File: config.mk
export PLATFORM = ihp-sg13g2
export DESIGN_NAME = keypad_scanner
export DESIGN_NICKNAME = d
export VERILOG_FILES = /design/src/rtl/keypad_scanner.sv
export SDC_FILE = /design/constraint.sdc
export NUM_CORES = 1
export LEC_CHECK = 0
export BUFFER_PORTS_ARGS = -buffer_cell sg13g2_buf_4
export CAP_MARGIN = 0
export CORE_ASPECT_RATIO = 1.25
export CORE_MARGIN = 20
export CORE_UTILIZATION = 35
export CTS_CLUSTER_SIZE = 6
export DETAILED_ROUTE_END_ITERATION = 10
export PLACE_DENSITY = 0.52
export RECOVER_POWER = 25
export SYNTH_ARGS = -nofsm -noshare
export SYNTH_HDL_FRONTEND = slang
export SYNTH_SLANG_ARGS = --single-unit
File: constraint.sdc
create_clock -name clk -period 2.98 [get_ports clk]
set_input_delay 0.298 -clock clk [delete_from_list [all_inputs] [get_ports clk]]
set_output_delay 0.298 -clock clk [all_outputs]
set_load 0.03 [all_outputs]
File: src/rtl/keypad_scanner.sv
// keypad_scanner
//
// Scans a 4x4 active-low matrix keypad one column at a time, assembles a
// full 16-bit frame snapshot, and debounces it into accepted key codes.
//
// Parameters:
//   PRESCALER_BITS - column dwell is 2^PRESCALER_BITS clk cycles (>= 2)
//   DEBOUNCE_SCANS - consecutive identical frames to accept press/release (2..15)
//
// Ports:
//   clk       - single clock domain
//   rst       - synchronous, active-high reset
//   row_in    - keypad rows, active-low, asynchronous to clk
//   col_out   - keypad columns, active-low one-cold drive
//   key_hex   - last accepted key code {row_idx, col_idx}
//   key_valid - one-cycle pulse when a new press is accepted
//   key_down  - high while the accepted key is held
module keypad_scanner #(
    parameter int PRESCALER_BITS = 14,
    parameter int DEBOUNCE_SCANS = 4
) (
    input  logic       clk,
    input  logic       rst,
    input  logic [3:0] row_in,
    output logic [3:0] col_out,
    output logic [3:0] key_hex,
    output logic       key_valid,
    output logic       key_down
);

    typedef enum logic [1:0] {
        IDLE,
        DEBOUNCE,
        PRESSED,
        RELEASE
    } state_t;

    localparam logic [3:0] DEB_LIMIT = 4'(DEBOUNCE_SCANS);
    localparam logic [PRESCALER_BITS-1:0] PRESC_ONE = {{(PRESCALER_BITS-1){1'b0}}, 1'b1};

    logic [3:0]                row_meta_q, row_meta_d;
    logic [3:0]                row_sync_q, row_sync_d;
    logic [PRESCALER_BITS-1:0] presc_q, presc_d;
    logic [1:0]                col_idx_q, col_idx_d;
    logic [3:0]                col_out_q, col_out_d;
    logic [15:0]               snapshot_q, snapshot_d;
    logic                      frame_done_q, frame_done_d;
    state_t                    state_q, state_d;
    logic [3:0]                cnt_q, cnt_d;
    logic [3:0]                cand_q, cand_d;
    logic [3:0]                key_hex_q, key_hex_d;
    logic                      key_valid_q, key_valid_d;
    logic                      key_down_q, key_down_d;

    logic                      tick;
    logic [4:0]                key_count;
    logic [3:0]                key_idx;
    logic [3:0]                frame_code;
    logic                      frame_none;
    logic                      frame_single;
    logic [3:0]                cnt_inc;

    assign tick = &presc_q;

    // Synchronizer, prescaler and column scan. The snapshot nibble for the
    // current column is written on the tick that also advances the column,
    // so when frame_done is seen the snapshot already holds column 3.
    always_comb begin
        row_meta_d   = row_in;
        row_sync_d   = row_meta_q;
        presc_d      = presc_q + PRESC_ONE;
        col_idx_d    = col_idx_q;
        snapshot_d   = snapshot_q;
        frame_done_d = 1'b0;
        if (tick) begin
            snapshot_d[{col_idx_q, 2'b00} +: 4] = ~row_sync_q;
            col_idx_d    = col_idx_q + 2'd1;
            frame_done_d = (col_idx_q == 2'd3);
        end
        col_out_d = ~(4'b0001 << col_idx_d);
    end

    // Frame classification. Snapshot bit index is col*4 + row, so the key
    // code {row, col} is the index with its two halves swapped.
    always_comb begin
        key_count = 5'd0;
        key_idx   = 4'd0;
        for (int i = 0; i < 16; i++) begin
            if (snapshot_q[i]) begin
                key_count = key_count + 5'd1;
                key_idx   = 4'(i);
            end
        end
        frame_code   = {key_idx[1:0], key_idx[3:2]};
        frame_none   = (key_count == 5'd0);
        frame_single = (key_count == 5'd1);
    end

    assign cnt_inc = cnt_q + 4'd1;

    // Debounce FSM, advanced only on frame_done cycles. A MULTI frame in
    // PRESSED/RELEASE counts as "a key is down" so a second key can never
    // produce a pulse before a full release.
    always_comb begin
        state_d     = state_q;
        cnt_d       = cnt_q;
        cand_d      = cand_q;
        key_hex_d   = key_hex_q;
        key_valid_d = 1'b0;
        key_down_d  = key_down_q;
        if (frame_done_q) begin
            case (state_q)
                IDLE: begin
                    if (frame_single) begin
                        state_d = DEBOUNCE;
                        cand_d  = frame_code;
                        cnt_d   = 4'd1;
                    end
                end
                DEBOUNCE: begin
                    if (frame_single && (frame_code == cand_q)) begin
                        cnt_d = cnt_inc;
                        if (cnt_inc == DEB_LIMIT) begin
                            state_d     = PRESSED;
                            cnt_d       = 4'd0;
                            key_hex_d   = cand_q;
                            key_down_d  = 1'b1;
                            key_valid_d = 1'b1;
                        end
                    end else if (frame_single) begin
                        cand_d = frame_code;
                        cnt_d  = 4'd1;
                    end else begin
                        state_d = IDLE;
                        cnt_d   = 4'd0;
                    end
                end
                PRESSED: begin
                    if (frame_none) begin
                        state_d = RELEASE;
                        cnt_d   = 4'd1;
                    end
                end
                RELEASE: begin
                    if (frame_none) begin
                        cnt_d = cnt_inc;
                        if (cnt_inc == DEB_LIMIT) begin
                            state_d    = IDLE;
                            cnt_d      = 4'd0;
                            key_down_d = 1'b0;
                        end
                    end else begin
                        state_d = PRESSED;
                        cnt_d   = 4'd0;
                    end
                end
                default: begin
                    state_d = IDLE;
                    cnt_d   = 4'd0;
                end
            endcase
        end
    end

    always_ff @(posedge clk) begin
        if (rst) begin
            row_meta_q   <= 4'b1111;
            row_sync_q   <= 4'b1111;
            presc_q      <= '0;
            col_idx_q    <= 2'd0;
            col_out_q    <= 4'b1110;
            snapshot_q   <= 16'h0000;
            frame_done_q <= 1'b0;
            state_q      <= IDLE;
            cnt_q        <= 4'd0;
            cand_q       <= 4'd0;
            key_hex_q    <= 4'd0;
            key_valid_q  <= 1'b0;
            key_down_q   <= 1'b0;
        end else begin
            row_meta_q   <= row_meta_d;
            row_sync_q   <= row_sync_d;
            presc_q      <= presc_d;
            col_idx_q    <= col_idx_d;
            col_out_q    <= col_out_d;
            snapshot_q   <= snapshot_d;
            frame_done_q <= frame_done_d;
            state_q      <= state_d;
            cnt_q        <= cnt_d;
            cand_q       <= cand_d;
            key_hex_q    <= key_hex_d;
            key_valid_q  <= key_valid_d;
            key_down_q   <= key_down_d;
        end
    end

    assign col_out   = col_out_q;
    assign key_hex   = key_hex_q;
    assign key_valid = key_valid_q;
    assign key_down  = key_down_q;

endmodule

==> metrics.txt, run 1 <==
run status finished with violations; failing checks fanout limit; post-placement cell area 7710 um2; Post-Syn Area 7280 um2; CTS max path bufs 2; Hold Crit Class primary input to flop; Final Cycle Share approximately nine tenths; Global Route Usage Sum around 5.1%; final core occ between 40% and 50%; crit path launch snapshot_q[1]$_SDFFE_PP0P_; dpl hpwl between 9 and 10 mm; Clock Skews 13.7 ps; ys flop type dfrbpq_1; CTS Buf Count 17; critical path launch point type flop; final-report hold violation count 0; minimum clock period 2740 ps; Reg2Reg Depth 12; Worst Setup End Kind flop; Req. time, crit path 3150 ps; Final setup violation count 0; max-fanout violation count 1; Distinct cells, synth 38; Worst VDD drop ~0.0062 V; number of global-route vias before repair 3377; num ports 16; H-tree depth 4; Routed WL per cell slightly above 20 um; RSZ-0062 raised after global routing false; final wirelength approximately 12 mm; Initial Utilization around 37%; largest net degree at the start of global routing 17; critical path fanouts, max 8; Detail Route Antenna Nets 0; Worst Path Class, Setup flop to flop; Seq cells post-synth 61; fmax approximately 370 MHz; core footprint 19900 um2; IO Port Bufs 15; Reg-to-Reg End cand_q[1]$_SDFFE_PP0P_; NetSw around 320 uW; Sink Count 61; worst slew pin tran around 420 ps; antenna violations before repair 0; Die Wd 169 um; max_slew headroom 83.2%; DIE HEIGHT roughly 200 um; Clock power frac roughly half; CTS Root Buffer Type buf_8; grt ovf 0; # DRC 0; Antenna Cells 0; Pre-Repair DR Iteration Count 4; PwrDens ~270 nW/um2; Final Max Tran Viols 0; Via density around 6; Mapped Cells around 500; post-route cell area between 8000 and 9000 um2; Cell Rows 41; via count about 3400; NumNets Final just under 600; Critical Path End cand_q[1]$_SDFFE_PP0P_; post-cts sizing count 0; Max-Cap Viols 0; Seq pwr share between 40% and 50%; Hold Startpoint row_in[3]; Syn. warnings 1; post-synthesis sequential area ratio between 40% and 50%; Pint roughly 1.9 mW; global placer's final weighted congestion ~0.5; R2R Path Start snapshot_q[1]$_SDFFE_PP0P_; Well Taps 0; Power Total 2.23 mW; TritonCTS clock tree done; average cell area after synthesis around 15 um2; Switching Share 14.3%; leakage 755 nW; worst skew pair latency roughly 300 ps; flop2flop setup slack roughly 240 ps; clock slew at reported path FFs 30 ps; drt initial violations around 210; layout cell share with drive strength beyond 1 approximately 6.2%; Logic pwr share approximately 1.2%; fillers about 1300; Setup TNS Final 0 ps; WP data arrival between 2000 and 3000 ps; Die ar. around 34000 um2; area grow syn2layout 15.6%; first-pass GRT wire length roughly 20 mm
==> worst max-delay path, stage by stage (launching register included) <==
cell and delay, ps:
dfrbpq_1 250, xnor2_1 130, xnor2_1 290, mux2_1 240
a221oi_1 210, or3_1 170, xnor2_1 310, and4_1 260
a221oi_1 120, nand2b_2 180, or3_1 250, a21o_1 130
a21oi_1 70
==> cells by family (layout without fill, tap and decap cells) <==
| kind of cell | Yosys count | after routing | synth area share, % |
|---|---|---|---|
| DFF | 61 | 61 | 41.0 |
| AOI/OAI and AO/OA | 85 | 85 | 12.0 |
| muxes | 5 | 5 | 1.32 |
| other | 1 | 61 | 0.0997 |
| and+or+nand+nor | 251 | 251 | 31.0 |
| xor gates and xnor gates | 40 | 40 | 7.97 |
| buffers and inverters | 56 | 76 | 6.55 |
==> cell usage after synthesis (3+ instances only) <==
library cell	number	area, um2
nor2_1	69	501
dfrbpq_1	61	2990
nand2_1	42	305
a21oi_1	36	327
xnor2_1	30	435
buf_1	29	210
o21ai_1	25	227
nand3_1	24	218
nor3_1	24	218
or2_1	18	163
inv_1	17	92.5
nand2b_1	14	127
a221oi_1	13	189
xor2_1	10	145
and2_1	8	72.6
nor4_1	8	87.1
and4_1	7	102
nor2b_1	7	63.5
and3_1	6	76.2
buf_2	6	54.4
nand4_1	6	65.3
a21o_1	5	63.5
a22oi_1	5	54.2
or3_1	4	50.8
mux2_2	3	59.9
nand3b_1	3	38.1
nor3_2	3	49.0
==> repair_timing <==
item,CTS,global route
endpoints found under the setup margin,0,13
hold buffers,0,0
setup buffers,0,2
==> metrics by stage <==
stage | hold WS, ps | worst slack, ps | std cells
6_report | 186 | 241 | 579
5_1_grt | 162 | 15.1 | 579
4_1_cts | 167 | 178 | 577
3_5_place_dp | 270 | 196 | 557
3_3_place_gp | 268 | 268 | 557
2_1_floorplan | 266 | 569 | 559
==> power by group through the flow <==
stage               clock [mW]  sequential, mW  combinational (mW)
finish                    1.10            1.11              0.0267
global route              1.16            1.11              0.0313
CTS                       1.13            1.11              0.0267
detailed placement           0            1.12              0.0266
global placement             0            1.12              0.0263
floorplan                    0            1.11              0.0188
==> layer usage <==
metal / vias up / wire, um / track usage (%) / share of wire (%)
Metal5: - / 0 / 0 / 0
Metal1: 1849 / - / - / -
Metal3: 66 / 4280 / 6.76 / 36
Metal4: 0 / 319 / 0 / 2.7
Metal2: 1508 / 7410 / 14.8 / 62
==> cell usage in the layout, fill, tap and decap left out, drive strengths merged, types with 7 or more instances in the layout <==
master / count
xnor2: 30
a221oi: 13
nor3: 27
and2: 8
and4: 7
or2: 19
o21ai: 25
inv: 20
nand3: 24
nand2b: 16
a21oi: 36
dfrbpq: 61
nand2: 42
nor4: 10
tiehi: 61
xor2: 10
buf: 55
nor2: 70
nor2b: 8
==> sequential cells by signal, summed over array words and instances, names as in the netlist, 4 cells and up <==
name	count
snapshot_q	16
presc_q	14
cand_q	4
cnt_q	4
col_out	4
key_hex	4
row_meta_q	4
row_sync_q	4
==> worst min-delay path by stage <==
stage,to,slack (ps),cells past startpoint
finish,row_meta_q[3]$_SDFF_PP1_,190,2
global route,row_meta_q[3]$_SDFF_PP1_,160,2
CTS,row_meta_q[3]$_SDFF_PP1_,170,2
detailed placement,row_sync_q[2]$_SDFF_PP1_,270,1
global placement,row_sync_q[3]$_SDFF_PP1_,270,1
floorplan,row_sync_q[0]$_SDFF_PP1_,270,1
==> area by class of cell <==
type                    instances  area, um2  area share [%]
clock buffers                  17        749            8.90
clock inverters                 3       16.3           0.194
inverters                      17       92.5            1.10
multi-input cells             381       3810            45.2
flip-flops and latches         61       2990            35.5
tie cells                      61        443            5.26
repair buffers                 39        321            3.81
Power figures use the tool's default switching activity.
==> inputs of run 2 (changes only) <==
- clock period: 2.98 -> 3.3 ns (I/O delays scaled with it)
==> metrics.txt, run 2 (same netlist as run 1, synthesis figures left out) <==
global placer's final weighted congestion just under 0.5; Cell Rows between 40 and 50; final-report hold violation count 0; Worst Setup End Kind flop; PwrDens 240 nW/um2; run status finished with violations; CTS Root Buffer Type buf_8; Req. time, crit path 3480 ps; post-placement cell area approximately 7700 um2; leading cell type in the layout, fill and taps excluded nor2_1; CTS max path bufs 2; Well Taps 0; Final Max Tran Viols 0; # DRC 0; NumNets Final 580; first-pass GRT wire length roughly 19 mm; Largest Register snapshot_q; leakage about 760 nW; H-tree depth 4; TritonCTS clock tree done; Worst VDD drop ~0.0019 V; max_slew headroom between 80 and 90%; worst slew pin tran about 480 ps; Routed WL per cell around 20 um; critical path fanouts, max 8; final wirelength 11.5 mm; Global Route Usage Sum between 4 and 5%; minimum clock period ~2900 ps; Placement Setup Slack about 340 ps; placed cells ~560; CTS Buf Count 17; Setup TNS Final 0 ps; Metal4 Use GR 0%; Via density slightly below 6; IO Port Bufs 15; grt ovf 0; Die Wd around 170 um; hold_buf cts 0; Max-Cap Viols 0; Clock Skews roughly 14 ps; cells along the critical path xnor2_1 > xnor2_1 > xnor2_1 > xnor2_1 > o21ai_1 > nand2_1 > o21ai_1 > a22oi_1 > a221oi_1 > or3_1 > nor2b_1 > nor3_2; final core occ 42.1%; Pre-Repair DR Iteration Count 4; DIE HEIGHT a little over 200 um; dpl hpwl about 9.1 mm; drt initial violations between 200 and 250; post-route cell area 8400 um2; Detail Route Antenna Nets 0; max-fanout violation count 1; layout cell share with drive strength beyond 1 about 6.4%; WP data arrival around 3100 ps; Slowest cell on crit path a221oi_1; CP most frequent cell xnor2_1; GR Util Metal2 between 10% and 20%; Final setup violation count 0; Largest register FFs 16; Initial Utilization between 30% and 40%; Antenna Cells 0; via count about 3300; GRT busiest layer Metal2; worst skew pair latency 300 ps; clock slew at reported path FFs roughly 30 ps; GR Util Metal3 6.45%; Post-CTS Setup Bufs 0; area grow syn2layout 15.3%; Final Cycle Share just under 90%; setup ws final 356 ps; RSZ-0062 raised after global routing false; Hold Crit Class primary input to flop; Die ar. roughly 34000 um2; critical path launch point type flop; fin cells 575; num ports 16; number of global-route vias before repair between 3000 and 4000; failing checks fanout limit; largest net degree at the start of global routing 17; core footprint about 20000 um2; delay of the slowest critical-path stage 430 ps; antenna violations before repair 0; post-cts sizing count 0; Top Registers snapshot_q (16), presc_q (14); fmax about 340 MHz; Sink Count between 60 and 70; commonest non-fill, non-tap cells in the layout 69 x nor2_1, 61 x dfrbpq_1, 61 x tiehi, 42 x nand2_1, 36 x a21oi_1; Worst Path Class, Setup flop to flop
-- run 2: critical path: cells and delay by family, from the launching register on --
family | cells | cell delay (ps)
XOR/XNOR | 4 | 1110
AO/OA/AOI/OAI | 4 | 830
AND/OR/NAND/NOR | 4 | 660
flip-flops | 1 | 250
-- run 2: worst paths after layout --
path / cells after the start / startpoint / slack [ps] / end
min reg2reg: 1 / row_meta_q[2]$_SDFF_PP1_ / 280 / row_sync_q[2]$_SDFF_PP1_
max reg2reg: 12 / snapshot_q[1]$_SDFFE_PP0P_ / 360 / cand_q[0]$_SDFFE_PP0P_
min: 2 / row_in[1] / 220 / row_meta_q[1]$_SDFF_PP1_
max: 12 / snapshot_q[1]$_SDFFE_PP0P_ / 360 / cand_q[0]$_SDFFE_PP0P_
-- run 2: metrics by stage --
stage                     hold WS [ps]  power, mW
after floorplan                    266       1.02
after global placement             269       1.03
after detailed placement           269       1.03
after CTS                          184       2.04
after global routing               200       2.07
final                              219       2.01
-- run 2: layout make-up --
class | count | area, um2
inverter | 17 | 92.5
clock buffer | 17 | 749
multi-input combinational | 381 | 3810
clock inverter | 3 | 16.3
fill | 1264 | 11500
sequential | 61 | 2990
timing repair buffer | 35 | 298
tie | 61 | 443
-- run 2: per-layer routing --
metal | share of wire, % | wire (um) | vias up
Metal1 | - | - | 1847
Metal2 | 61 | 6980 | 1452
Metal3 | 37 | 4250 | 50
Metal4 | 2.4 | 278 | 0
Metal5 | 0 | 0 | -
-- run 2: where the power goes --
group	internal (mW)	switching [mW]
Combinational	0.00722	0.0169
Sequential	0.995	0.00381
Clock	0.726	0.264
==> inputs of run 3 (changes only) <==
- CORE_UTILIZATION: 35 -> 45
- PLACE_DENSITY: 0.52 -> 0.63
- REMOVE_ABC_BUFFERS: unset -> 1
==> metrics.txt, run 3 (same netlist as run 1, synthesis figures left out) <==
TritonCTS clock tree done; Seq pwr share 62.7%; layout cell share with drive strength beyond 1 roughly 7.5%; final-report hold violation count 0; Hold Crit Class primary input to flop; Largest register FFs 16; Via density around 5.8; via count approximately 3400; NetSw roughly 220 uW; clock slew at reported path FFs 30 ps; RSZ-0062 raised after global routing false; # DRC 0; leakage roughly 500 nW; Top Registers snapshot_q (16), presc_q (14); global placer's final weighted congestion approximately 0.48; Die ar. approximately 28000 um2; Worst Setup End Kind flop; CTS Buf Count 17; Logic pwr share 1.5%; Worst VDD drop approximately 0.0031 V; Req. time, crit path about 3500 ps; post-cts sizing count 0; Sink Count 61; Routed WL per cell 19.6 um; core footprint ~15000 um2; drt initial violations between 200 and 250; dpl hpwl just under 9 mm; Final setup violation count 0; worst skew pair latency 330 ps; Detail Route Antenna Nets 0; post-placement cell area around 7700 um2; placed cells approximately 550; first-pass GRT wire length around 19 mm; fin cells about 570; antenna violations before repair 0; Pre-Repair DR Iteration Count 4; num ports 16; fmax 336 MHz; CTS max path bufs 2; number of global-route vias before repair 3358; DIE HEIGHT between 150 and 200 um; NumNets Final roughly 580; FF/Latch Area around 3000 um2; fillers around 920; Switching Share roughly 14%; IO Port Bufs 15; PwrDens 197 nW/um2; Clock Skews roughly 8.4 ps; Setup TNS Final 0 ps; Largest Register snapshot_q; H-tree depth 4; Pint 1.37 mW; Clock power frac ~36%; Initial Utilization around 47%; critical path fanouts, max 8; max-fanout violation count 1; critical path launch point type flop; leading cell type in the layout, fill and taps excluded nor2_1; area of the multi-input gates between 3000 and 4000 um2; Die Wd 154 um; worst slew pin tran ~460 ps; worst hold slack ~180 ps; largest net degree at the start of global routing 17; Cell Rows 36; Placement Setup Slack 352 ps; Well Taps 0; CTS Root Buffer Type buf_4; Post-CTS Setup Bufs 0; Metal4 wire length 554 um; failing checks fanout limit; area grow syn2layout 10.9%; commonest non-fill, non-tap cells in the layout 69 x nor2_1, 61 x dfrbpq_1, 61 x tiehi, 42 x nand2_1, 36 x a21oi_1; WP data arrival ~3200 ps; run status finished with violations; post-route cell area roughly 8100 um2; Antenna Cells 0; setup ws final 328 ps; Max-Cap Viols 0; Final Max Tran Viols 0; Final Cycle Share around 90%; Worst Path Class, Setup flop to flop; WL Metal2 roughly 6.5 mm; final wirelength approximately 11 mm; routed wl Metal3 4.18 mm; minimum clock period between 2000 and 3000 ps; Global Route Usage Sum roughly 5.8%; max_slew headroom 81.7%; grt ovf 0; hold_buf cts 0
-- run 3: cell count changes in the layout (fill, tap and decap cells not counted), sizes merged --
| cell | before | now |
|---|---|---|
| buf | 52 | 51 |
-- run 3: layout make-up --
type	count	area share [%]
multi-input combinational	381	47.2
sequential	61	37.0
tie	61	5.48
clock buffer	17	4.85
timing repair buffer	34	4.13
inverter	17	1.15
clock inverter	3	0.202
-- run 3: power by group through the flow --
stage / clock network (mW) / logic (mW) / registers, mW
global route: 0.618 / 0.0285 / 0.998
CTS: 0.587 / 0.0239 / 0.997
finish: 0.569 / 0.0241 / 0.998
global placement: 0 / 0.0236 / 1.01
floorplan: 0 / 0.0119 / 1.01
detailed placement: 0 / 0.0239 / 1.01
-- run 3: through the flow --
step	power, mW	utilization [%]
2_1_floorplan	1.02	-
3_3_place_gp	1.03	49.9
3_5_place_dp	1.03	49.9
4_1_cts	1.61	52.5
5_1_grt	1.64	52.4
6_report	1.59	52.4
-- run 3: path summary, 6_finish.rpt --
path,cells past startpoint,slack (ps),start,end
setup / recovery,12,330,snapshot_q[1]$_SDFFE_PP0P_,cand_q[2]$_SDFFE_PP0P_
hold reg to reg,1,280,row_meta_q[0]$_SDFF_PP1_,row_sync_q[0]$_SDFF_PP1_
setup reg to reg,12,330,snapshot_q[1]$_SDFFE_PP0P_,cand_q[2]$_SDFFE_PP0P_
hold / removal,2,180,row_in[0],row_meta_q[0]$_SDFF_PP1_
-- run 3: critical path, stage by stage (launching register included) --
cell      delay (ps)
dfrbpq_1         260
xnor2_1          130
xnor2_1          300
xnor2_1          410
xnor2_1          290
o21ai_1          170
nand2_1          160
o21ai_1          130
a22oi_1          100
a221oi_1         410
or3_1            290
nor2b_1          150
nor3_2            50
-- run 3: routing by layer --
metal | up-vias | GRT usage [%] | share of wire (%)
Metal5 | - | 0 | 0
Metal4 | 0 | 0.340 | 4.9
Metal3 | 105 | 8.00 | 37
Metal2 | 1417 | 15.8 | 58
Metal1 | 1833 | - | -
